The PDK used here is ASAP7 with modified .lib files: the timing, capacitance and power values were changed, while the .lef, .gds and wire RC files are unchanged. All results below are for the modified .lib, and differ from what the original PDK gives.

$ cat config.mk
export PLATFORM = asap7
export DESIGN_NAME = fifo_uart_tx
export DESIGN_NICKNAME = d
export VERILOG_FILES = /design/src/rtl/fifo_uart_tx.sv
export SDC_FILE = /design/constraint.sdc
export NUM_CORES = 1
export LEC_CHECK = 0
export ABC_AREA = 1
export BC_NLDM_LIB_FILES = /design/modified/asap7sc7p5t_AO_RVT_FF_nldm_211120.lib /design/modified/asap7sc7p5t_INVBUF_RVT_FF_nldm_220122.lib /design/modified/asap7sc7p5t_OA_RVT_FF_nldm_211120.lib /design/modified/asap7sc7p5t_SIMPLE_RVT_FF_nldm_211120.lib /design/modified/asap7sc7p5t_SEQ_RVT_FF_nldm_220123.lib
export BUFFER_PORTS_ARGS = -buffer_cell BUFx2_ASAP7_75t_R
export CAP_MARGIN = 5
export CORE_AREA = 1.5 1.5 11 11.2
export CORNER = BC
export CTS_CLUSTER_SIZE = 25
export DETAILED_ROUTE_END_ITERATION = 6
export DIE_AREA = 0 0 12.5 12.7
export PLACE_DENSITY = 0.69
export SLEW_MARGIN = 0
export SYNTH_ARGS = -nofsm -noshare
export SYNTH_HDL_FRONTEND = slang
export SYNTH_SLANG_ARGS = --single-unit
$ cat constraint.sdc
# times in ps, capacitances in fF
create_clock -name aclk -period 510 [get_ports aclk]
set_input_delay 51 -clock aclk [delete_from_list [all_inputs] [get_ports aclk]]
set_output_delay 51 -clock aclk [all_outputs]
set_load 5 [all_outputs]
$ cat src/rtl/fifo_uart_tx.sv
// rtl/fifo_uart_tx.sv - drains a show-ahead FIFO and serialises each word as a UART frame on txd
// Optional parity bit is enabled by defining UART_TX_PARITY_EN.
module fifo_uart_tx #(
    parameter int WIDTH     = 8,
    parameter int DIV_WIDTH = 16
) (
    input  logic                 aclk,
    input  logic                 areset,
    input  logic                 fifo_empty,
    input  logic [WIDTH-1:0]     fifo_data,
    output logic                 fifo_r_en,
    input  logic [DIV_WIDTH-1:0] divisor,
    input  logic                 parity_odd,
    output logic                 txd,
    output logic                 busy,
    output logic                 tx_done
);

    localparam int BW = (WIDTH > 1) ? $clog2(WIDTH) : 1;

    typedef enum logic [2:0] {IDLE, START, DATA, PARITY, STOP} state_t;

    state_t               state;
    state_t               state_next;
    logic [WIDTH-1:0]     shift;
    logic [WIDTH-1:0]     shift_next;
    logic [DIV_WIDTH-1:0] period;
    logic [DIV_WIDTH-1:0] cnt;
    logic [BW-1:0]        bit_cnt;
    logic                 bit_end;
    logic                 last_bit;
    logic                 txd_next;

`ifdef UART_TX_PARITY_EN
    logic par;
`else
    logic unused_parity;
    assign unused_parity = parity_odd;
`endif

    assign bit_end  = (cnt == period);
    assign last_bit = (bit_cnt == BW'(WIDTH - 1));

    always_ff @(posedge aclk or posedge areset) begin
        if (areset) begin
            state   <= IDLE;
            shift   <= '0;
            period  <= '0;
            cnt     <= '0;
            bit_cnt <= '0;
            txd     <= 1'b1;
`ifdef UART_TX_PARITY_EN
            par     <= 1'b0;
`endif
        end else begin
            state <= state_next;
            shift <= shift_next;
            txd   <= txd_next;
            if (fifo_r_en) begin
                period  <= divisor;
                cnt     <= '0;
                bit_cnt <= '0;
`ifdef UART_TX_PARITY_EN
                par     <= (^fifo_data) ^ parity_odd;
`endif
            end else if (state != IDLE) begin
                // The period counter wraps at every bit boundary, including the final stop bit.
                cnt <= bit_end ? '0 : cnt + 1'b1;
                if (state == DATA && bit_end)
                    bit_cnt <= bit_cnt + 1'b1;
            end
        end
    end

    always_comb begin
        state_next = state;
        case (state)
            IDLE:   if (fifo_r_en) state_next = START;
            START:  if (bit_end) state_next = DATA;
            DATA:   if (bit_end && last_bit) begin
`ifdef UART_TX_PARITY_EN
                        state_next = PARITY;
`else
                        state_next = STOP;
`endif
                    end
            PARITY: if (bit_end) state_next = STOP;
            STOP:   if (bit_end) state_next = fifo_r_en ? START : IDLE;
            default: state_next = IDLE;
        endcase
    end

    always_comb begin
        fifo_r_en = 1'b0;
        if (!areset && !fifo_empty && (state == IDLE || (state == STOP && bit_end)))
            fifo_r_en = 1'b1;
        busy    = (state != IDLE);
        tx_done = (state == STOP) && bit_end;

        shift_next = shift;
        if (fifo_r_en)
            shift_next = fifo_data;
        else if (state == DATA && bit_end)
            shift_next = shift >> 1;

        // txd is registered, so it is derived from the state being entered.
        case (state_next)
            START:   txd_next = 1'b0;
            DATA:    txd_next = shift_next[0];
`ifdef UART_TX_PARITY_EN
            PARITY:  txd_next = par;
`endif
            default: txd_next = 1'b1;
        endcase
    end

endmodule

$ cat asap7_excerpts/config.mk
# From asap7/config.mk (excerpt)
# The design's config.mk overrides what is set with ?=.
export DONT_USE_CELLS          = *x1p*_ASAP7* *xp*_ASAP7*
export DONT_USE_CELLS          += SDF* ICG*
export IO_PLACER_H             ?= M4
export IO_PLACER_V             ?= M5
export PLACE_DENSITY ?= 0.60
export MIN_ROUTING_LAYER       ?= M2
export MIN_CLK_ROUTING_LAYER   ?= M4
export MAX_ROUTING_LAYER       ?= M7
$ cat asap7_excerpts/tech.lef
# From asap7/lef/asap7_tech_1x_201209.lef (excerpt)
LAYER M2
  TYPE ROUTING ;
  DIRECTION HORIZONTAL ;
  WIDTH 0.018 ;
  PITCH 0.045 0.036 ;
END M2
LAYER M3
  TYPE ROUTING ;
  DIRECTION VERTICAL ;
  PITCH 0.036 ;
  WIDTH 0.018 ;
END M3
LAYER M4
  TYPE ROUTING ;
  DIRECTION HORIZONTAL ;
  PITCH 0.048 ;
  WIDTH 0.024 ;
END M4
LAYER M5
  TYPE ROUTING ;
  DIRECTION VERTICAL ;
  PITCH 0.048 ;
  WIDTH 0.024 ;
END M5
LAYER M6
  TYPE ROUTING ;
  DIRECTION HORIZONTAL ;
  PITCH 0.064 ;
  WIDTH 0.032 ;
END M6
LAYER M7
  TYPE ROUTING ;
  DIRECTION VERTICAL ;
  PITCH 0.064 ;
  WIDTH 0.032 ;
  TYPE ROUTING ;
  DIRECTION VERTICAL ;
END M7
# From asap7/lef/asap7sc7p5t_28_R_1x_220121a.lef (excerpt)
SITE asap7sc7p5t
  CLASS CORE ;
  SIZE 0.054 BY 0.270 ;
END asap7sc7p5t
$ cat asap7_excerpts/setRC.tcl
# From asap7/setRC.tcl (excerpt)
# Resistance in kohm and capacitance in fF, per um of wire. Final timing uses extracted values instead.
set_layer_rc -layer M2 -resistance 4.62311E-02 -capacitance 1.84542E-01
set_layer_rc -layer M3 -resistance 3.63251E-02 -capacitance 1.53955E-01
set_layer_rc -layer M4 -resistance 2.03083E-02 -capacitance 1.89434E-01
set_layer_rc -layer M5 -resistance 1.93005E-02 -capacitance 1.71593E-01
set_layer_rc -layer M6 -resistance 1.18619E-02 -capacitance 1.76146E-01
set_layer_rc -layer M7 -resistance 1.25311E-02 -capacitance 1.47030E-01
set_wire_rc -signal -resistance 3.23151E-02 -capacitance 1.73323E-01
set_wire_rc -clock -resistance 5.13971E-02 -capacitance 1.44549E-01
$ cat asap7_excerpts/modified/cells.lib
/* modified .lib (not the original values) */
/* Excerpt of the modified library that the flow read. Cells: for some kinds of gate, the type with
   the most total area after synthesis (run 1). It also covers part of the worst setup path after
   layout (run 1). Some of that path's arcs have their delay table, with only the index points near
   the path's slews and loads. The other tables are samples, cut to their first index points. All
   files have the units and conditions of the first. Everything else is left out. */
/* /design/modified/asap7sc7p5t_AO_RVT_FF_nldm_211120.lib (modified) */
library (asap7sc7p5t_AO_RVT_FF_nldm_211120) {
  delay_model : table_lookup;
  capacitive_load_unit (1,ff);
  leakage_power_unit : "1pW";
  time_unit : "1ps";
  voltage_unit : "1V";
  nom_voltage : 0.77;
  lu_table_template (delay_template_7x7_x1) {
    variable_1 : input_net_transition;
    variable_2 : total_output_net_capacitance;
  }
  cell (AOI21x1_ASAP7_75t_R) {
    area : 0.11664;
    leakage_power () {
      value : 53.3231;
    }
    pin (Y) {
      direction : output;
      function : "(!A1 * !B) + (!A2 * !B)";
      timing () {
        related_pin : "A1";
        timing_sense : negative_unate;
        timing_type : combinational;
        cell_rise (delay_template_7x7_x1) {
          index_1 ("5, 10, 20");
          index_2 ("0.36, 0.72");
          values ( \
            "7.16177, 8.40524", \
            "8.29002, 9.67238", \
            "9.83365, 11.4254" \
          );
        }
      }
    }
    pin (A1) {
      direction : input;
      capacitance : 1.50015;
    }
    pin (A2) {
      direction : input;
      capacitance : 1.31862;
    }
    pin (B) {
      direction : input;
      capacitance : 1.50236;
    }
  }
}
/* /design/modified/asap7sc7p5t_INVBUF_RVT_FF_nldm_220122.lib (modified) */
library (asap7sc7p5t_INVBUF_RVT_FF_nldm_211120) {
  lu_table_template (delay_template_7x7_x1) {
    variable_1 : input_net_transition;
    variable_2 : total_output_net_capacitance;
  }
  cell (BUFx2_ASAP7_75t_R) {
    area : 0.0729;
    pin (Y) {
      direction : output;
      function : "A";
      timing () {
        related_pin : "A";
        timing_sense : positive_unate;
        timing_type : combinational;
        cell_fall (delay_template_7x7_x1) {
          index_1 ("20, 40");
          index_2 ("2.88, 5.76");
          values ( \
            "18.3415, 21.7515", \
            "22.737, 26.2633" \
          );
        }
      }
    }
    pin (A) {
      direction : input;
      capacitance : 0.669369;
    }
  }
  cell (BUFx6f_ASAP7_75t_R) {
    area : 0.1458;
    leakage_power () {
      value : 151.339;
    }
    pin (Y) {
      direction : output;
      function : "A";
    }
    pin (A) {
      direction : input;
      capacitance : 1.54647;
    }
  }
  cell (INVx1_ASAP7_75t_R) {
    area : 0.04374;
    leakage_power () {
      value : 12.7203;
    }
    pin (Y) {
      direction : output;
      function : "!A";
    }
    pin (A) {
      direction : input;
      capacitance : 0.786273;
    }
  }
  cell (INVx8_ASAP7_75t_R) {
    area : 0.1458;
    pin (Y) {
      direction : output;
      function : "!A";
      timing () {
        related_pin : "A";
        timing_sense : negative_unate;
        timing_type : combinational;
        cell_fall (delay_template_7x7_x1) {
          index_1 ("80, 160");
          index_2 ("11.52, 23.04");
          values ( \
            "18.2448, 26.7514", \
            "22.5866, 34.0049" \
          );
        }
      }
    }
    pin (A) {
      direction : input;
      capacitance : 5.8896;
    }
  }
}
/* /design/modified/asap7sc7p5t_OA_RVT_FF_nldm_211120.lib (modified) */
library (asap7sc7p5t_OA_RVT_FF_nldm_211120) {
  lu_table_template (delay_template_7x7_x1) {
    variable_1 : input_net_transition;
    variable_2 : total_output_net_capacitance;
  }
  cell (OA21x2_ASAP7_75t_R) {
    area : 0.10206;
    leakage_power () {
      value : 92.3465;
    }
    pin (Y) {
      direction : output;
      function : "(A1 * B) + (A2 * B)";
    }
    pin (A1) {
      direction : input;
      capacitance : 0.494686;
    }
    pin (A2) {
      direction : input;
      capacitance : 0.518792;
    }
    pin (B) {
      direction : input;
      capacitance : 0.509057;
    }
  }
  cell (OAI21x1_ASAP7_75t_R) {
    area : 0.11664;
    pin (Y) {
      direction : output;
      function : "(!A1 * !A2) + (!B)";
      timing () {
        related_pin : "A2";
        timing_sense : negative_unate;
        timing_type : combinational;
        cell_fall (delay_template_7x7_x1) {
          index_1 ("20, 40, 80");
          index_2 ("1.44, 2.88, 5.76");
          values ( \
            "11.982, 15.772, 22.8437", \
            "14.6059, 19.0909, 26.9357", \
            "17.8392, 23.5493, 33.1189" \
          );
        }
      }
    }
    pin (A1) {
      direction : input;
      capacitance : 0.991368;
    }
    pin (A2) {
      direction : input;
      capacitance : 0.863136;
    }
    pin (B) {
      direction : input;
      capacitance : 1.10311;
    }
  }
}
/* /design/modified/asap7sc7p5t_SIMPLE_RVT_FF_nldm_211120.lib (modified) */
library (asap7sc7p5t_SIMPLE_RVT_FF_nldm_250407) {
  lu_table_template (delay_template_7x7) {
    variable_1 : input_net_transition;
    variable_2 : total_output_net_capacitance;
  }
  power_lut_template (power_template_7x7) {
    variable_1 : input_transition_time;
    variable_2 : total_output_net_capacitance;
  }
  cell (AND3x1_ASAP7_75t_R) {
    area : 0.08748;
    cell_leakage_power : 28.3722;
    leakage_power () {
      value : 28.3722;
    }
    pin (Y) {
      direction : output;
      function : "(A * B * C)";
      timing () {
        related_pin : "A";
        timing_sense : positive_unate;
        timing_type : combinational;
        cell_rise (delay_template_7x7) {
          index_1 ("5, 10, 20");
          index_2 ("0.72, 1.44, 2.88");
          values ( \
            "22.7688, 26.4694, 32.7882", \
            "24.584, 28.264, 34.573", \
            "28.1822, 31.8814, 38.2104" \
          );
        }
      }
    }
    pin (A) {
      direction : input;
      capacitance : 0.764387;
    }
    pin (B) {
      direction : input;
      capacitance : 0.716563;
    }
    pin (C) {
      direction : input;
      capacitance : 0.755138;
    }
  }
  cell (NAND2x1_ASAP7_75t_R) {
    area : 0.08748;
    cell_leakage_power : 40.1625;
    leakage_power () {
      value : 40.1625;
    }
    pin (Y) {
      direction : output;
      function : "(!A) + (!B)";
      internal_power () {
        related_pin : "B";
        rise_power (power_template_7x7) {
          index_1 ("5, 10, 20");
          index_2 ("0.72, 1.44");
          values ( \
            "0.189064, 0.206708", \
            "0.172438, 0.187746", \
            "0.16656, 0.175718" \
          );
        }
      }
    }
    pin (A) {
      direction : input;
      capacitance : 1.07898;
    }
    pin (B) {
      direction : input;
      capacitance : 1.08055;
    }
  }
  cell (NAND2x2_ASAP7_75t_R) {
    area : 0.1458;
    pin (Y) {
      direction : output;
      function : "(!A) + (!B)";
      timing () {
        related_pin : "B";
        timing_sense : negative_unate;
        timing_type : combinational;
        cell_rise (delay_template_7x7) {
          index_1 ("20, 40");
          index_2 ("5.76, 11.52, 23.04, 46.08, 92.16");
          values ( \
            "15.502, 22.4547, 36.1471, 63.3249, 117.529", \
            "20.424, 28.573, 42.3318, 69.5621, 123.801" \
          );
        }
      }
    }
    pin (A) {
      direction : input;
      capacitance : 2.09909;
    }
    pin (B) {
      direction : input;
      capacitance : 2.22176;
    }
  }
  cell (NOR2x1_ASAP7_75t_R) {
    area : 0.08748;
    cell_leakage_power : 26.1476;
    leakage_power () {
      value : 26.1476;
    }
    pin (Y) {
      direction : output;
      function : "(!A * !B)";
      timing () {
        related_pin : "B";
        timing_sense : negative_unate;
        timing_type : combinational;
        cell_fall (delay_template_7x7) {
          index_1 ("5, 10, 20");
          index_2 ("0.72, 1.44");
          values ( \
            "5.6493, 7.43622", \
            "6.95187, 8.89087", \
            "8.63408, 11.198" \
          );
        }
      }
      internal_power () {
        related_pin : "B";
        rise_power (power_template_7x7) {
          index_1 ("5, 10, 20");
          index_2 ("0.72, 1.44, 2.88");
          values ( \
            "0.460394, 0.471034, 0.479591", \
            "0.448564, 0.457388, 0.469016", \
            "0.446474, 0.450951, 0.458367" \
          );
        }
      }
    }
    pin (A) {
      direction : input;
      capacitance : 1.01318;
    }
    pin (B) {
      direction : input;
      capacitance : 1.0269;
    }
  }
  cell (OR2x2_ASAP7_75t_R) {
    area : 0.08748;
    cell_leakage_power : 49.1275;
    leakage_power () {
      value : 49.1275;
    }
    pin (Y) {
      direction : output;
      function : "(A) + (B)";
      timing () {
        related_pin : "A";
        timing_sense : positive_unate;
        timing_type : combinational;
        cell_rise (delay_template_7x7) {
          index_1 ("5, 10, 20");
          index_2 ("1.44, 2.88");
          values ( \
            "13.141, 15.3079", \
            "14.5768, 16.7381", \
            "17.283, 19.4442" \
          );
        }
      }
    }
    pin (A) {
      direction : input;
      capacitance : 0.602825;
    }
    pin (B) {
      direction : input;
      capacitance : 0.600644;
    }
  }
  cell (TIEHIx1_ASAP7_75t_R) {
    area : 0.04374;
    cell_leakage_power : 0.596744;
    leakage_power () {
      value : 0.596744;
    }
    pin (H) {
      direction : output;
      function : "1";
    }
  }
  cell (XNOR2x2_ASAP7_75t_R) {
    area : 0.16038;
    cell_leakage_power : 109.599;
    leakage_power () {
      value : 109.599;
    }
    pin (Y) {
      direction : output;
      function : "(A * B) + (!A * !B)";
    }
    pin (A) {
      direction : input;
      capacitance : 1.158;
    }
    pin (B) {
      direction : input;
      capacitance : 1.08534;
    }
  }
  cell (XOR2x2_ASAP7_75t_R) {
    area : 0.16038;
    pin (Y) {
      direction : output;
      function : "(A * !B) + (!A * B)";
      timing () {
        related_pin : "A";
        timing_sense : non_unate;
        timing_type : combinational;
        cell_rise (delay_template_7x7) {
          index_1 ("40, 80, 160");
          index_2 ("1.44, 2.88");
          values ( \
            "26.9942, 29.2409", \
            "31.8304, 34.0832", \
            "39.062, 41.3177" \
          );
        }
      }
    }
    pin (A) {
      direction : input;
      capacitance : 1.06553;
    }
    pin (B) {
      direction : input;
      capacitance : 1.15746;
    }
  }
}
/* /design/modified/asap7sc7p5t_SEQ_RVT_FF_nldm_220123.lib (modified) */
library (asap7sc7p5t_SEQ_RVT_FF_nldm_220123) {
  lu_table_template (delay_template_7x7) {
    variable_1 : input_net_transition;
    variable_2 : total_output_net_capacitance;
  }
  power_lut_template (passive_power_template_7x1) {
    variable_1 : input_transition_time;
  }
  cell (DFFASRHQNx1_ASAP7_75t_R) {
    area : 0.37908;
    leakage_power () {
      value : 108.682;
    }
    pin (QN) {
      direction : output;
      function : "IQN";
      timing () {
        related_pin : "CLK";
        timing_sense : non_unate;
        timing_type : rising_edge;
        cell_fall (delay_template_7x7) {
          index_1 ("20, 40, 80");
          index_2 ("5.76, 11.52");
          values ( \
            "55.8716, 70.1615", \
            "59.6854, 73.984", \
            "64.7522, 79.0661" \
          );
        }
      }
    }
    pin (CLK) {
      direction : input;
      capacitance : 0.603782;
      internal_power () {
        when : "(!D * !RESETN * !SETN * !QN)";
        rise_power (passive_power_template_7x1) {
          index_1 ("5, 10, 20");
          values ( \
            "0.30774, 0.303287, 0.298974" \
          );
        }
      }
    }
    pin (D) {
      direction : input;
      capacitance : 0.748115;
    }
    pin (RESETN) {
      direction : input;
      capacitance : 0.963491;
    }
    pin (SETN) {
      direction : input;
      capacitance : 1.39735;
    }
    ff (IQN,IQNN) {
      clear : "!SETN";
      clocked_on : "CLK";
      next_state : "!D";
      preset : "!RESETN";
    }
  }
}
# results with the modified .lib
; ---- Yosys cells after proc, flatten, opt, wreduce, memory -nomap -nowiden
; Cells that the tools add are included.
[word_totals]
romBits = 0
ram_bits = 0
in_bits = 28
reg_bits = 47
output_inout_bits = 4
mem_count = 0
latch_bits = 0
[classes]
div = 0
addsub = 2
n_reduce_logical = 13
n_lt_le_gt_ge = 0
n_shift = 0
n_bitwise = 0
mul = 0
eq_ne = 8
muxes = 17
[ops]
columns = op, n
row1 = 2-to-1 mux 16 bit, 3
row2 = 2-to-1 mux 3 bit, 8
row3 = "adder 16 x 1 -> 16 bit, second input constant", 1
row4 = == test 16 bit, 1
row5 = 2-to-1 mux 8 bit, 2
row6 = case mux 3 bit (5 select lines), 1
row7 = "== test 3 x 2 -> 1 bit, second input constant", 3
row8 = "== test 3 x 1 -> 1 bit, second input constant", 2
row9 = "== test 3 bit, second input constant", 2
row10 = logical AND 1 bit, 5
row11 = nonzero test 2 bit, 2
row12 = "adder 3 x 1 -> 3 bit, second input constant", 1
row13 = zero test 3 bit, 1
row14 = nonzero test 3 bit, 1
row15 = zero test 1 bit, 2
row16 = 2-to-1 mux 1 bit, 2
row17 = case mux 1 bit (2 select lines), 1
row18 = AND reduction 2 bit, 1
row19 = logical OR 1 bit, 1

; ---- Logic depth before layout (Yosys ltp)
; Gate-level depths: netlist (run 1).
[logic_depth]
word_depth = 10
mapped_depth = 11

; ---- Worst setup path before layout (run 1)
; Ideal clock, no wire load.
[synth_timing]
path_kind = register -> output
start = register cnt[10]
end = output port fifo_r_en
arrival_ps = 192.3
path_slack_ps = 266.7
stages_incl_launch_ff = 9
path_cell_list = DFFASRHQNx1 XOR2x2 NOR2x1 NAND2x1 NOR2x2 NAND2x2 OAI21x1 NAND2x2 INVx8
[synth_between]
elab_chain_len = 5
[synth_rtl]
columns = element, line
row1 = start: declaration, 28  ; logic [DIV_WIDTH-1:0] cnt;
row2 = start signal: assignment, 68  ; cnt <= bit_end ? '0 : cnt + 1'b1;
row3 = == test 16 bit, 41  ; assign bit_end = (cnt == period);
row4 = logical AND 1 bit, 95  ; if (!areset && !fifo_empty && (state == IDLE || (state == STOP && bit_end)))
row5 = logical OR 1 bit, 95
row6 = logical AND 1 bit, 95
row7 = 2-to-1 mux 1 bit, 95
row8 = end: declaration, 11  ; output logic fifo_r_en,
; Every way passes these cells.

; ---- Worst setup path in the final report (run 1)
[layout_timing]
start = register cnt[3]
end = output port fifo_r_en
; The elaborated chain is that of the path after synthesis.

; ---- The excerpt's cells in the synthesized netlist (run 1)
[synth_cell_usage]
columns = lib_cell, n, area_um2
row1 = DFFASRHQNx1, 47, 17.817
row2 = NAND2x1, 47, 4.112
row3 = NOR2x1, 44, 3.849
row4 = XNOR2x2, 18, 2.887
row5 = XOR2x2, 18, 2.887
row6 = OA21x2, 17, 1.735
row7 = NAND2x2, 10, 1.458
row8 = OAI21x1, 10, 1.166
row9 = AOI21x1, 9, 1.050
row10 = INVx1, 22, 0.962
row11 = OR2x2, 9, 0.787
row12 = BUFx6f, 5, 0.729
row13 = AND3x1, 8, 0.700
row14 = INVx8, 1, 0.146
row15 = TIEHIx1, 1, 0.044
row16 = other types (12), 29, 3.645
row17 = all cells, 295, 43.973

; ---- Worst setup path after layout (run 1), arc by arc
; With extracted wires. A load is pins plus wire; the timer also models wire resistance, so a delay can differ from the table's value at that load.
[layout_launch]
path_kind = register -> output
launch_clk_at_ps = 39.5
[layout_arcs]
columns = lib_cell, pins, edge_in_out, input_wire_delay_ps, input_slew_ps, fanout, load_fF, arc_delay_ps, t_out_ps
row1 = DFFASRHQNx1, CLK->QN, rise->fall, 0.0, 31.8, 6, 6.50, 59.4, 99.0
row2 = XOR2x2, A->Y, fall->rise, 1.3, 42.4, 1, 1.13, 26.8, 127.0
row3 = NOR2x1, B->Y, rise->fall, 0.1, 7.3, 1, 1.22, 7.5, 134.6
row4 = NAND2x1, A->Y, fall->rise, 0.1, 10.2, 1, 1.06, 9.2, 144.0
row5 = NOR2x1, A->Y, rise->fall, 0.1, 10.6, 1, 3.09, 13.8, 157.9
row6 = NAND2x2, B->Y, fall->rise, 0.8, 20.2, 8, 8.53, 18.4, 177.1
row7 = OAI21x1, A2->Y, rise->fall, 0.9, 28.5, 2, 3.88, 19.6, 197.5
row8 = NAND2x2, B->Y, fall->rise, 0.4, 29.9, 37, 42.76, 55.9, 253.8
row9 = INVx8, A->Y, rise->fall, 13.2, 135.6, 9, 11.86, 21.1, 288.2
row10 = BUFx2, A->Y, fall->fall, 1.3, 33.6, 1, 5.17, 23.7, 313.2
[layout_path_end]
arrival_ps = 313.9
t_required_ps = 459.0
path_slack_ps = 145.1

# results with the modified .lib
==> run metrics, run 1 <==
status completed; Synth Warn # 1; area leader, netlist DFFASRHQNx1; die area between 150 and 200 um^2; 1st-iter DRT viols 35; vias per cell between 5 and 6; final setup violation count 0; Post-Syn Area per Cell approximately 0.15 um^2; Core Region between 80 and 90 um^2; share of the synthesized area in the top cell type 0.405; # rows 35; Post-Synthesis Cells slightly below 300; hold_buf cts 0; post-synth cell types 27; final critical-path required period ~360 ps; Sink Count 47; GP Congestion around 0.5; Synth async-reset ratio 1.00; maximum clock path buffer count 2; critical path endpoint category output port; Final Skew between 4 and 5 ps; unrepaired setup endpoints after global routing false; Top Ports 32; placed cells 436; crit path DAT between 300 and 400 ps; type of origin of the critical path flip-flop; Final nets around 400; WL per Instance around 1.4 um; Clock Latency Late Sink between 40 and 50 ps; Synth Flop Type DFFASRHQNx1; first-pass GRT wire length approximately 1100 um; Area after DPL ~50 um^2; CTS tree done; crit-path max FO 37; Routed Antenna Nets 0; Resized cells post-CTS 0; Hold Violations, Final 0; CTS root buffer BUFx2; largest net degree at the start of global routing 48; clk slew on worst S/H paths ~33 ps; post-CTS setup buffers 0; H-tree Lvls 2; Crit-path slowest cell DFFASRHQNx1; Fillers between 500 and 600; Design Power between 150 and 200 uW; final period utilization 0.715; Synth area leaders DFFASRHQNx1, NAND2x1, NOR2x1, XNOR2x2, XOR2x2; Least-Margin Pin Slew 206 ps; Post-synth top cells DFFASRHQNx1, NAND2x1, NOR2x1, INVx1; synthesized area about 44 um^2; routed wire length approximately 640 um; worst stage delay on the critical path between 50 and 60 ps; crit path cell chain XOR2x2, NOR2x1, NAND2x1, NOR2x1, NAND2x2, OAI21x1, NAND2x2, INVx8, BUFx2; vias in the first global route between 2,000 and 2,500; fmax 2740 MHz; setup TNS 0 ps; initial core utilization 0.492; total track usage 0.0528; VDD IR max 1210 uV; port bufs 30; Remaining DRCs 0; CTS Buf Count 5; DR pass1 iterations 2; share of cells above drive strength 1 0.321; final cell count without fillers between 400 and 500; Synth Register Bits 47; critical path type reg -> out; Area Growth Syn to Fin 13.9%; dpl hpwl ~490 um; P_leak around 0.018 uW; Min-Delay Path Class in -> reg; post-route cell area around 50 um^2; # diodes 0; Seq/Total Area, Yosys 0.405; Max Cap Violations 0; GRT Residual Overflow 0; DR vias 2,521; die height roughly 13 um; CP required 459 ps; Pwr per Cell Area about 3600 nW/um^2; die width 12.5 um; Max Slew Vio Count 0; Worst slew margin 0.357
-- flip-flops by register name, summed over array words and instances, names as in the netlist --
name / count
cnt: 16
period: 16
shift: 8
txd: 1
bit_cnt: 3
state: 3
-- path summary, 6_finish.rpt --
| check | start | to | slack, ps | cells after the start |
|---|---|---|---|---|
| max | cnt[3] | fifo_r_en | 145 | 9 |
| max reg2reg | cnt[3] | shift[3] | 216 | 10 |
| min reg2reg | shift[7] | shift[7] | 37 | 1 |
| max in group asynchronous | areset | txd | 397 | 2 |
| min | fifo_data[7] | shift[7] | 19 | 3 |
| min in group asynchronous | areset | bit_cnt[1] | 53 | 2 |
-- worst max-delay path, delay by kind of cell, from the launching register on --
family	cells	cell delay, ps
buffers and inverters	2	45
AND/OR/NAND/NOR	5	105
AO/OA/AOI/OAI	1	20
XOR/XNOR	1	27
flip-flops	1	59
-- metrics by stage --
step / util / setup WS (ps) / hold WS [ps]
5_1_grt: 0.561 / 132 / 15.7
3_5_place_dp: 0.554 / 198 / 37.6
2_1_floorplan: - / 267 / 35.7
4_1_cts: 0.561 / 150 / 18.2
3_3_place_gp: 0.554 / 197 / 37.0
6_report: 0.561 / 145 / 18.6
-- power breakdown --
group	total (uW)	internal, uW	leakage, uW	switching [uW]
Sequential	95.5	95.5	0.00323	0
Clock	71.4	18.6	0.000190	52.8
Combinational	12.8	3.73	0.0145	9.10
Total	180	118	0.0179	61.9
-- metal layers --
metal,routed length [um],GRT usage
M2,271,0.120
M4,43,0.0207
M3,307,0.102
M7,0,0
M5,20,0.0161
M6,0,0
-- kinds of logic after synthesis --
logic type / Yosys count / synth area share
flops: 47 / 0.405
other cells: 1 / 0.000995
xor+xnor: 38 / 0.139
buf+inv: 29 / 0.0438
compound gates: 41 / 0.103
simple gates: 139 / 0.308
-- layout by cell type (no fill, tap or decap), types with 2 or more instances in the layout --
cell and count:
NAND2x1 47, DFFASRHQNx1 47, TIEHIx1 47, NOR2x1 44, BUFx2 36, INVx1 21
XNOR2x2 18, XOR2x2 18, OA21x2 17, NAND2x2 10, OAI21x1 10, OR2x2 9
AOI21x1 9, AND3x1 8, AND2x2 5, NAND3x1 5, OR4x1 4, NOR3x1 3
AO21x1 3, NOR2x2 2, XOR2x1 2, INVx3 2
-- cell type report --
| type | instances | area [um^2] | share of cell area |
|---|---|---|---|
| tie cells | 47 | 2.06 | 0.0410 |
| well taps | 70 | 2.04 | 0.0408 |
| multi-input cells | 218 | 24.2 | 0.483 |
| repair buffers | 30 | 2.19 | 0.0437 |
| inverters | 24 | 1.21 | 0.0242 |
| flip-flops and latches | 47 | 17.8 | 0.356 |
| clock inverters | 2 | 0.146 | 0.00291 |
| clock buffers | 6 | 0.437 | 0.00873 |
Note: power is estimated with default switching activity, not from simulation.
==> run 2, diff against run 1 <==
--- a/config.mk
+++ b/config.mk
@@ -5,15 +5,15 @@
 export SDC_FILE = /design/constraint.sdc
 export NUM_CORES = 1
 export LEC_CHECK = 0
-export ABC_AREA = 1
+export ABC_AREA = 0
 export BC_NLDM_LIB_FILES = /design/modified/asap7sc7p5t_AO_RVT_FF_nldm_211120.lib /design/modified/asap7sc7p5t_INVBUF_RVT_FF_nldm_220122.lib /design/modified/asap7sc7p5t_OA_RVT_FF_nldm_211120.lib /design/modified/asap7sc7p5t_SIMPLE_RVT_FF_nldm_211120.lib /design/modified/asap7sc7p5t_SEQ_RVT_FF_nldm_220123.lib
 export BUFFER_PORTS_ARGS = -buffer_cell BUFx2_ASAP7_75t_R
 export CAP_MARGIN = 5
-export CORE_AREA = 1.5 1.5 11 11.2
+export CORE_AREA = 1.5 1.5 10.2 10.4
 export CORNER = BC
 export CTS_CLUSTER_SIZE = 25
 export DETAILED_ROUTE_END_ITERATION = 6
-export DIE_AREA = 0 0 12.5 12.7
+export DIE_AREA = 0 0 11.7 11.9
 export PLACE_DENSITY = 0.69
 export SLEW_MARGIN = 0
 export SYNTH_ARGS = -nofsm -noshare
==> constraint.sdc (replaced) <==
# times in ps, capacitances in fF
create_clock -name aclk -period 342 [get_ports aclk]
set_input_delay 34.2 -clock aclk [delete_from_list [all_inputs] [get_ports aclk]]
set_output_delay 34.2 -clock aclk [all_outputs]
set_load 5 [all_outputs]
# results with the modified .lib
==> run 2 against run 1 <==
First-iteration DRC count up 140%. Via count down 6.2%. Core utilization up 1.3 points. Combinational power rose to 13 times the previous value. Sequential share of layout area up 6.0 points. Hold slack worse by 15 ps.
==> run metrics, run 2 <==
status completed; Hold EP shift[0]; setup TNS 0 ps; placed cells between 300 and 400; Area after DPL between 40 and 50 um^2; CTS Buf Count 5; Remaining DRCs 0; Max Slew Vio Count 0; Synth async-reset ratio 1.00; M3 wire len between 200 and 300 um; Routed Antenna Nets 0; HP Start fifo_data[0]; type of origin of the critical path flip-flop; area leader, netlist DFFASRHQNx1; Sink Count 47; dpl hpwl between 400 and 500 um; CTS root buffer BUFx2; synthesized area 36.6 um^2; Synth Register Bits 47; die width between 10 and 15 um; Least-Margin Pin Slew around 110 ps; Synth Flop Type DFFASRHQNx1; Max Cap Violations 0; routed wire length roughly 630 um; # diodes 0; VDD IR max 2910 uV; crit path cell chain XOR2x2, OR4x1, NOR2x1, AO21x1, NAND2x1, INVx1, BUFx2; hold path depth 3; Design Power between 500 and 600 uW; commonest non-fill, non-tap cells in the layout DFFASRHQNx1, TIEHIx1, BUFx2, OAI21x1, XOR2x2; GRT Residual Overflow 0; maximum clock path buffer count 2; clk slew on worst S/H paths around 32 ps; area taken by multi-input logic gates roughly 17 um^2; first-pass GRT wire length approximately 1000 um; WL M4 approximately 47 um; wl on M2 262 um; worst stage delay on the critical path about 55 ps; top sig layer M5; 1st-iter DRT viols between 80 and 90; final cell count without fillers 373; Seq/Total Area, Yosys 0.487; DR vias about 2,400; CP required 308 ps; DR pass1 iterations 2; unrepaired setup endpoints after global routing false; # rows 32; most frequent cell after synthesis DFFASRHQNx1; share of cells above drive strength 1 0.346; Post-Syn Area per Cell ~0.16 um^2; Synth area leaders DFFASRHQNx1, XOR2x2, OAI21x1, OA21x2, AND3x1; Resized cells post-CTS 0; post-route cell area 42.8 um^2; WL per Instance approximately 1.7 um; Worst Reg-to-Reg Cells 6; crit-path max FO 10; H-tree Lvls 2; post-synth cell types 26; hold_buf cts 0; initial core utilization 0.490; Worst slew margin 0.644; final critical-path required period between 200 and 300 ps; Min-Delay Path Class in -> reg; Post-synth top cells DFFASRHQNx1, OAI21x1, XOR2x2, OA21x2, INVx1; Critical R2R Capture shift[6]; post-CTS setup buffers 0; Synth Warn # 1; GP Congestion around 0.57; vias in the first global route around 2,200; Pwr per Cell Area 12,900 nW/um^2; Clock Latency Late Sink just under 40 ps; Crit-path slowest cell DFFASRHQNx1; final setup violation count 0; Final nets about 340; CTS tree done; Top Ports 32; die area about 140 um^2; fmax around 3300 MHz; Final Skew roughly 3.9 ps; Core Region ~75 um^2; pre-CTS WS roughly 85 ps; largest net degree at the start of global routing 48; P_leak 0.0123 uW; crit path DAT between 200 and 300 ps; vias per cell approximately 6.3; final worst setup slack roughly 43 ps; critical path type reg -> out; biggest regs cnt (16), period (16), shift (8); critical path endpoint category output port; Area Growth Syn to Fin 17.1%; FF/Latch Area 17.8 um^2; total track usage 0.0571; Post-Synthesis Cells roughly 230; share of the synthesized area in the top cell type 0.487; reg-to-reg slack, setup about 76 ps; Hold Violations, Final 0; Fillers between 400 and 500; worst reg2reg startpoint state[1]; die height 11.9 um; port bufs 30; final period utilization 0.875
-- run 2: worst max-delay path: cells and delay by family (launching register included) --
family	cells	cell delay, ps
AO/OA/AOI/OAI	1	43
XOR/XNOR	1	23
buffers and inverters	2	33
flip-flops	1	55
AND/OR/NAND/NOR	3	68
-- run 2: power breakdown --
part           total (uW)  internal, uW  switching, uW  leakage, uW
sequential            257           210           46.2      0.00300
combinational         169          92.7           76.6      0.00899
clock                 129          51.1           77.5     0.000328
-- run 2: cell type report --
class / instances / area share
Inverter: 18 / 0.0187
Multi-Input combinational cell: 156 / 0.398
Sequential cell: 47 / 0.416
Tap cell: 64 / 0.0436
Tie cell: 47 / 0.0480
Clock inverter: 1 / 0.00170
Clock buffer: 7 / 0.0167
Timing Repair Buffer: 33 / 0.0572
-- run 2: worst max-delay path by stage --
stage	cells past startpoint	start	endpoint	slack, ps
2_1_floorplan	6	areset	fifo_r_en	73
3_3_place_gp	6	state[1]	shift[4]	85
3_5_place_dp	6	state[1]	shift[6]	85
4_1_cts	7	cnt[1]	fifo_r_en	43
5_1_grt	7	cnt[3]	fifo_r_en	31
6_report	7	cnt[1]	fifo_r_en	43
-- run 2: logic make-up (layout without fill, tap and decap cells) --
logic type / Yosys count / after routing / share of synthesized area
AOI/OAI and AO/OA: 70 / 70 / 0.212
xor gates and xnor gates: 22 / 22 / 0.0965
buffers and inverters: 29 / 59 / 0.0458
DFF: 47 / 47 / 0.487
other: 1 / 47 / 0.00120
and+or+nand+nor: 64 / 64 / 0.158
-- run 2: per-layer routing --
| layer | up-vias | global-route usage |
|---|---|---|
| M1 | 910 | - |
| M2 | 1310 | 0.136 |
| M3 | 119 | 0.105 |
| M4 | 26 | 0.0193 |
| M5 | 0 | 0.0202 |
| M6 | 0 | 0 |
| M7 | - | 0 |
-- run 2: metrics by stage --
| stage | hold slack, ps | utilization |
|---|---|---|
| 2_1_floorplan | 37.0 | - |
| 3_3_place_gp | 48.7 | 0.563 |
| 3_5_place_dp | 49.0 | 0.563 |
| 4_1_cts | 2.87 | 0.574 |
| 5_1_grt | 1.66 | 0.574 |
| 6_report | 3.82 | 0.574 |
==> run 3, diff against run 2 <==
--- a/config.mk
+++ b/config.mk
@@ -7,13 +7,13 @@
 export LEC_CHECK = 0
 export ABC_AREA = 0
 export BC_NLDM_LIB_FILES = /design/modified/asap7sc7p5t_AO_RVT_FF_nldm_211120.lib /design/modified/asap7sc7p5t_INVBUF_RVT_FF_nldm_220122.lib /design/modified/asap7sc7p5t_OA_RVT_FF_nldm_211120.lib /design/modified/asap7sc7p5t_SIMPLE_RVT_FF_nldm_211120.lib /design/modified/asap7sc7p5t_SEQ_RVT_FF_nldm_220123.lib
-export BUFFER_PORTS_ARGS = -buffer_cell BUFx2_ASAP7_75t_R
+export BUFFER_PORTS_ARGS = -buffer_cell BUFx3_ASAP7_75t_R
 export CAP_MARGIN = 5
-export CORE_AREA = 1.5 1.5 10.2 10.4
+export CORE_AREA = 1 1 9.7 9.9
 export CORNER = BC
 export CTS_CLUSTER_SIZE = 25
 export DETAILED_ROUTE_END_ITERATION = 6
-export DIE_AREA = 0 0 11.7 11.9
+export DIE_AREA = 0 0 10.7 10.9
 export PLACE_DENSITY = 0.69
 export SLEW_MARGIN = 0
 export SYNTH_ARGS = -nofsm -noshare
# results with the modified .lib
==> run 3 against run 2 <==
Flip-flop and latch count unchanged. Clock power rose by 12%. Worst setup slack improved by 17 ps. Critical path type unchanged. Critical endpoint unchanged. Final area grew 1.4%. Die area is 16% lower. Register-to-register slack gained 7 ps. Highest routed layer unchanged. First-iteration DRC count fell by 13%. Wire length down 3.3%. Hold slack got worse by 0.64 ps. Largest power group unchanged. Via count down 0.34%.
==> run metrics, run 3 (same netlist as run 2, synthesis figures left out) <==
Clock Latency Late Sink between 30 and 40 ps; maximum clock path buffer count 2; routed wire length just over 600 um; GRT Residual Overflow 0; vias in the first global route about 2,300; Resized cells post-CTS 0; Pwr per Cell Area approximately 13,000 nW/um^2; clk slew on worst S/H paths roughly 33 ps; Max Slew Vio Count 0; Sink Count 47; die width around 11 um; crit path from cnt[8]; CTS root buffer BUFx2; die height roughly 11 um; WP buf/inv 2; DR pass1 iterations 4; Final Skew between 4 and 5 ps; WL per Instance 1.63 um; worst reg2reg startpoint state[2]; Crit-path slowest cell DFFASRHQNx1; final period utilization 0.826; VDD IR max roughly 2900 uV; dpl hpwl roughly 460 um; crit-path max FO 10; hold_ws roughly 3.2 ps; P_leak roughly 0.013 uW; Remaining DRCs 0; crit path DAT 248 ps; share of cells above drive strength 1 0.346; Least-Margin Pin Slew about 130 ps; total track usage 0.0682; Worst slew margin 0.598; CTS tree done; die area ~120 um^2; critical path type reg -> out; final worst setup slack 59.5 ps; post-route cell area roughly 43 um^2; vias per cell approximately 6.3; wl on M2 ~250 um; hold path depth 3; largest net degree at the start of global routing 48; Fillers between 400 and 500; biggest regs cnt (16), period (16), shift (8); Area Growth Syn to Fin 18.7%; Area after DPL roughly 42 um^2; top cell family by delay on the critical path flip-flops; M3 wire len 293 um; 1st-iter DRT viols 74; Top Ports 32; Max Cap Violations 0; port bufs 30; DR vias 2,357; Routed Antenna Nets 0; critical path endpoint category output port; Hold Violations, Final 0; pre-CTS WS 88.5 ps; HP Start fifo_data[0]; CTS Buf Count 5; post-CTS setup buffers 0; total stage count of the critical path 7; CP required about 300 ps; hold_buf cts 0; H-tree Lvls 2; commonest non-fill, non-tap cells in the layout DFFASRHQNx1, TIEHIx1, BUFx3, OAI21x1, XOR2x2; GP Congestion about 0.58; Worst Reg-to-Reg Cells 6; initial core utilization 0.490; first-pass GRT wire length between 1000 and 1500 um; final setup violation count 0; fmax approximately 3500 MHz; Min-Delay Path Class in -> reg; Core Region 74.6 um^2; setup TNS 0 ps; # diodes 0; status completed; crit path cell chain XOR2x2, OR4x1, NOR2x1, AO21x1, NAND2x1, INVx1, BUFx3; WL M4 44 um; unrepaired setup endpoints after global routing false; final core occ 0.581; final critical-path required period ~280 ps; Final nets 336; type of origin of the critical path flip-flop; worst stage delay on the critical path 56 ps; # rows 32
==> run 3: changes by cell type in the layout (fill, tap and decap cells not counted) <==
| cell | before | now |
|---|---|---|
| INVx3 | 1 | 0 |
| BUFx12f | 0 | 1 |
| BUFx3 | 3 | 33 |
| BUFx4f | 1 | 0 |
| BUFx2 | 35 | 6 |
==> run 3: power by group <==
part | total [uW] | leakage [uW] | internal [uW] | switching, uW
registers | 256 | 0.00300 | 210 | 46.1
clock network | 145 | 0.000435 | 67.6 | 77.6
logic | 172 | 0.00939 | 95.9 | 76.1
==> run 3: worst paths after layout <==
path	end	slack [ps]
worst max-delay path	fifo_r_en	59
worst min-delay path	shift[0]	3
worst max register to register	cnt[14]	82
worst min register to register	shift[5]	51
max in group asynchronous	txd	277
min in group asynchronous	cnt[0]	21
==> run 3: area by class of cell <==
class	instances	area [um^2]	share of cell area
clock buffer	8	0.933	0.0215
multi-input combinational	156	17.0	0.393
sequential	47	17.8	0.410
tap	64	1.87	0.0430
tie	47	2.06	0.0474
inverter	18	0.802	0.0185
timing repair buffer	33	2.89	0.0665
==> run 3: stage by stage <==
stage / std cells / power (uW)
4_1_cts: 373 / 577
2_1_floorplan: 279 / 406
5_1_grt: 373 / 595
6_report: 373 / 574
3_3_place_gp: 365 / 432
3_5_place_dp: 365 / 435
==> run 3: metal layers <==
layer	GRT usage	part of all wire	vias to the layer above
M1	-	-	910
M2	0.167	0.41	1306
M3	0.125	0.48	119
M4	0.0213	0.072	22
M5	0.0226	0.033	0
M6	0	0	0
M7	0	0	-
==> run 3: worst register-to-register path: cells and delay by family, from the launching register on <==
kind            cells  stage delay, ps
flops               1              57
simple gates        4             147
compound gates      2              44
